## src/rtl/kbd_tick_ctrl.sv

```systemverilog
// Programmable keyboard timebase: one-cycle tick enable plus square-wave level,
// with start/stop/one-shot control and period changes applied only at period boundaries.
module kbd_tick_ctrl #(
   parameter int               WIDTH       = 24,
   parameter logic [WIDTH-1:0] DEFAULT_DIV = 24'h7FFFFF,
   parameter int               CNT_W       = 8
) (
   input  logic             clk,
   input  logic             rst,
   input  logic             cfg_we,
   input  logic [WIDTH-1:0] cfg_div,
   input  logic             cmd_start,
   input  logic             cmd_oneshot,
   input  logic             cmd_stop,
   output logic             tick,
   output logic             kbd_level,
   output logic             busy,
   output logic             done,
   output logic             pend,
   output logic [CNT_W-1:0] tick_cnt
);

   typedef enum logic [1:0] {
      IDLE,
      RUN,
      ONESHOT
   } state_t;

   state_t           state;
   state_t           next_state;
   logic [WIDTH-1:0] div_active;
   logic [WIDTH-1:0] div_shadow;
   logic [WIDTH-1:0] counter;
   logic [WIDTH-1:0] div_next;
   logic             running;
   logic             terminal;
   logic             reload;

   always_ff @(posedge clk) begin
      if (rst) state <= IDLE;
      else     state <= next_state;
   end

   always_comb begin
      next_state = state;
      case (state)
         IDLE: begin
            if (cmd_stop)         next_state = IDLE;
            else if (cmd_start)   next_state = RUN;
            else if (cmd_oneshot) next_state = ONESHOT;
         end
         RUN: begin
            if (cmd_stop) next_state = IDLE;
         end
         ONESHOT: begin
            if (cmd_stop)       next_state = IDLE;
            else if (cmd_start) next_state = RUN;
            else if (terminal)  next_state = IDLE;
         end
         default: next_state = IDLE;
      endcase
   end

   always_comb begin
      busy = (state != IDLE);
   end

   // A fresh write beats any pending shadow value; in IDLE pend is always 0.
   always_comb begin
      running  = (state != IDLE);
      terminal = running && (counter == div_active);
      reload   = !running || cmd_stop || cmd_start || terminal;
      div_next = cfg_we ? cfg_div : (pend ? div_shadow : div_active);
   end

   // div_active only changes when the counter restarts, so counter never exceeds it.
   always_ff @(posedge clk) begin
      if (rst) begin
         div_active <= DEFAULT_DIV;
         div_shadow <= DEFAULT_DIV;
         counter    <= '0;
         tick       <= 1'b0;
         kbd_level  <= 1'b0;
         done       <= 1'b0;
         pend       <= 1'b0;
         tick_cnt   <= '0;
      end else begin
         tick <= 1'b0;
         done <= 1'b0;
         if (reload) begin
            counter    <= '0;
            div_active <= div_next;
            pend       <= 1'b0;
            if (cmd_stop) begin
               kbd_level <= 1'b0;
            end else if (running && !cmd_start) begin
               tick      <= 1'b1;
               kbd_level <= ~kbd_level;
               tick_cnt  <= tick_cnt + CNT_W'(1);
               done      <= (state == ONESHOT);
            end
         end else begin
            counter <= counter + WIDTH'(1);
            if (cfg_we) begin
               div_shadow <= cfg_div;
               pend       <= 1'b1;
            end
         end
      end
   end

endmodule

```

## config.mk

```make
export PLATFORM = ihp-sg13g2
export DESIGN_NAME = kbd_tick_ctrl
export DESIGN_NICKNAME = d
export VERILOG_FILES = /design/src/rtl/kbd_tick_ctrl.sv
export SDC_FILE = /design/constraint.sdc
export NUM_CORES = 1
export LEC_CHECK = 0
export ABC_AREA = 0
export BUFFER_PORTS_ARGS = -buffer_cell sg13g2_buf_2
export CAP_MARGIN = 20
export CORE_MARGIN = 18
export CORE_UTILIZATION = 40
export DETAILED_ROUTE_END_ITERATION = 6
export MAX_ROUTING_LAYER = Metal4
export SLEW_MARGIN = 20
export SYNTH_ARGS = -nofsm -noshare
export SYNTH_HDL_FRONTEND = slang
export SYNTH_SLANG_ARGS = --single-unit
```

## constraint.sdc

```tcl
create_clock -name clk -period 1.44 [get_ports clk]
set_clock_uncertainty 0.15 [all_clocks]
set_input_delay 0.072 -clock clk [delete_from_list [all_inputs] [get_ports clk]]
set_output_delay 0.072 -clock clk [all_outputs]
set_load 0.01 [all_outputs]
```

==> flow_summary_export.csv <==
group,metric,value,unit
sta,timing.final.crit_share,1.068,
die,tapCellCount,0,
die,rows,38,
place,hpwl,11870,microns
critical_path,reg2reg_slack,-0.1,ns
sta,min_period,1.539,ns
cells_and_area,layout.nets,776,
die,core_area,21100,sq um
drt,wl_metal3,6242,microns
global_route,gr-total-overflow,0,
sta,drv_fanout,1,
cells_and_area,design_area,12110,sq um
die,initial_core_util,0.4126,
critical_path,path_max_fanout,8,
logic_synthesis,synth.area.mux_share,0.1438,
logic_synthesis,yosys_warnings,1,
logic_synthesis,syn_avg_cell_area,18.02,sq um
cells_and_area,drive_gt1_frac,0.1552,
power,power_density,494.1,nW/um^2
place,globalplace.congestion,0.5997,
cts,root_buffer,"buf_8",
drt,wl_metal2,9038,microns
global_route,grt_pass1_vias,4156,
logic_synthesis,synth_comb_area_leader,"simple AND/OR/NAND/NOR gates",
die,die-area,33680,sq um
place,dp_slack,-0.1572,ns
critical_path,end_kind,"flip-flop",
logic_synthesis,synth-compound-area-share,0.007499,
logic_synthesis,netlist_instances,483,
drt,ant_nets,0,
sta,drv_slew,0,
drt,routedWlPerCell,20.65,microns
cts,cts_buffers,17,
place,placed_area,10390,sq um
critical_path,worstPathArrival,1.56,ns
global_route,grt_max_degree,17,
critical_path,crit_path_start_kind,"flip-flop",
drt,drtIter0Drc,160,
sta,worst_slack,-0.09863,ns
sta,final_hold_viol_count,0,
sta,worst_pin_slew,0.1837,ns
cts,clk_path_buf_depth,2,
hold_path,hold_class,"flip-flop to flip-flop",
cells_and_area,n_antenna_cell,0,
cts,clk_latency,0.29,ns
logic_synthesis,synth_xor_area_frac,0.07837,
drt,wl,15570,microns
critical_path,crit_type,"flip-flop to flip-flop",
die,die_w,183.5,microns
drt,dr_wl_metal4,289,microns
critical_path,cp.required,1.47,ns
cts,h-tree-depth,4,
run_status,status,"finished with violations",
logic_synthesis,ys_types,30,
logic_synthesis,syn_area,8705,sq um
sta,max_freq,0.6499,GHz
drt,post-route-drc-count,0,
die,io_pins,43,
logic_synthesis,ys_seq_area_frac,0.4840,
drt,firstDrtPassIters,4,
logic_synthesis,synth_seq_cells,86,
critical_path,slowest_stage,"dfrbpq_1",
sta,max_slew_margin,0.9267,
drt,avgViaCountPerCell,5.065,
cts,cts_sinks,86,
die,fp.dieH,183.5,microns
sta,finalSetupViolations,84,
logic_synthesis,ys.flop_type,"dfrbpq_1",
power,ir_worst_vdd,13350,uV
cts,clkSlewWorstSetupHoldPaths,0.03,ns
power,p_leak,0.6525,uW
job,drv_cap,0,
sta,rsz0062_at_grt,"yes",
drt,num_vias,3819,
cells_and_area,syn_to_final_growth,39.14,%
place,port_buffers,42,
place,placed_cells,688,
global_route,antenna_found_initial,0,
logic_synthesis,synth_simple_gate_area_frac,0.2430,
cells_and_area,final_cells,754,
global_route,grt_pass1_wl,25460,microns
critical_path,cp_common_cell,"buf_8",
run_status,violations,"fanout limit, setup timing",
critical_path,crit_chain,"xor2_1 -> nor4_2 -> nand4_1 -> buf_2 -> o21ai_1 -> buf_8 -> buf_8 -> mux2_1",
cts,cts_tree,"built",
critical_path,max_stage_delay,0.19,ns
global_route,grt_use_total,0.09080,
-- worst paths after layout --
| check | start | end | cells past startpoint |
|---|---|---|---|
| worst min-delay path | pend | pend | 2 |
| worst min register to register | pend | pend | 2 |
| worst max-delay path | div_active[4] | div_shadow[3] | 8 |
| worst max register to register | div_active[4] | div_shadow[3] | 8 |
-- layout by cell type (no fill, tap or decap), drive strengths merged, types with 2 or more instances in the layout --
master       instances
a21oi                3
nor4                11
xor2                41
and3                 2
dlygate4sd3         30
o21ai                3
nand4                9
nor2b               11
xnor2                6
or2                 82
dfrbpq              86
nand2               22
mux2                69
buf                181
inv                 16
and4                 4
tiehi               86
and2                 4
nand3               22
nand2b              13
nor2                39
nor3                11
-- what timing repair did --
action                     4_1_cts  5_1_grt
resized for setup               33        9
pin swaps                       10        5
hold buffers                    30        0
setup buffers                    7        3
setup endpoints to repair       82       84
hold endpoints to repair        53        0
-- routing by layer --
layer | vias up | global-route usage | share of wire
Metal2 | 1639 | 0.1737 | 0.58
Metal3 | 56 | 0.09691 | 0.40
Metal1 | 2124 | - | -
Metal4 | 0 | 0 | 0.019
Metal5 | - | - | 0
-- cell type report --
| type | instances | area [sq um] |
|---|---|---|
| Fill cell | 1089 | 8985 |
| Multi-Input combinational cell | 355 | 4249 |
| Sequential cell | 86 | 4229 |
| Timing Repair Buffer | 194 | 2174 |
| Clock buffer | 17 | 749.3 |
| Tie cell | 86 | 624.2 |
| Clock inverter | 10 | 54.43 |
| Inverter | 6 | 32.66 |
-- Yosys cell counts (4+ instances only) --
master | instances | share of area
and2_1 | 4 | 0.0042
and4_1 | 4 | 0.0067
buf_1 | 22 | 0.018
buf_2 | 7 | 0.0073
dfrbpq_1 | 86 | 0.48
inv_1 | 6 | 0.0038
mux2_1 | 69 | 0.14
nand2_1 | 22 | 0.018
nand2b_1 | 13 | 0.014
nand3_1 | 22 | 0.023
nand4_1 | 9 | 0.011
nor2_1 | 37 | 0.031
nor2b_1 | 11 | 0.011
nor3_1 | 10 | 0.010
nor4_1 | 8 | 0.010
or2_1 | 82 | 0.085
xnor2_1 | 6 | 0.010
xor2_1 | 41 | 0.068
-- logic make-up (layout without fill, tap and decap cells) --
group	count (synthesis)	in the layout
compound gates	7	7
xor+xnor	47	47
buf+inv	41	227
flops	86	86
mux	69	69
other cells	1	86
simple gates	232	232
-- sequential cells by signal, indices dropped and copies added, names as in the netlist --
name,count
tick_cnt,8
tick,1
div_shadow,24
div_active,24
counter,24
done,1
pend,1
state,2
kbd_level,1
-- power breakdown --
| group | internal, uW | switching [uW] | total (uW) |
|---|---|---|---|
| clock | 1680 | 759 | 2440 |
| sequential | 3130 | 19.0 | 3150 |
| combinational | 232 | 164 | 396 |
| total | 5040 | 942 | 5980 |
-- per-stage QoR --
step / setup TNS [ns] / total power (uW) / hold slack (ns) / util
floorplan: -0.09423 / 3361 / 0.03141 / -
global placement: -5.678 / 3468 / 0.08876 / 0.4927
detailed placement: -7.253 / 3475 / 0.09978 / 0.4927
CTS: -2.232 / 6007 / 0.1654 / 0.5695
global route: -13.50 / 6164 / 0.1945 / 0.5741
finish: -5.504 / 5985 / 0.1813 / 0.5741
-- worst max-delay path: cells and delay by family (launching register included) --
kind / cells / cell delay [ns]
compound gates: 1 / 0.13
buf+inv: 3 / 0.33
mux: 1 / 0.16
flops: 1 / 0.19
xor+xnor: 1 / 0.11
simple gates: 2 / 0.35
No activity file was read; power rests on OpenSTA's default activity.
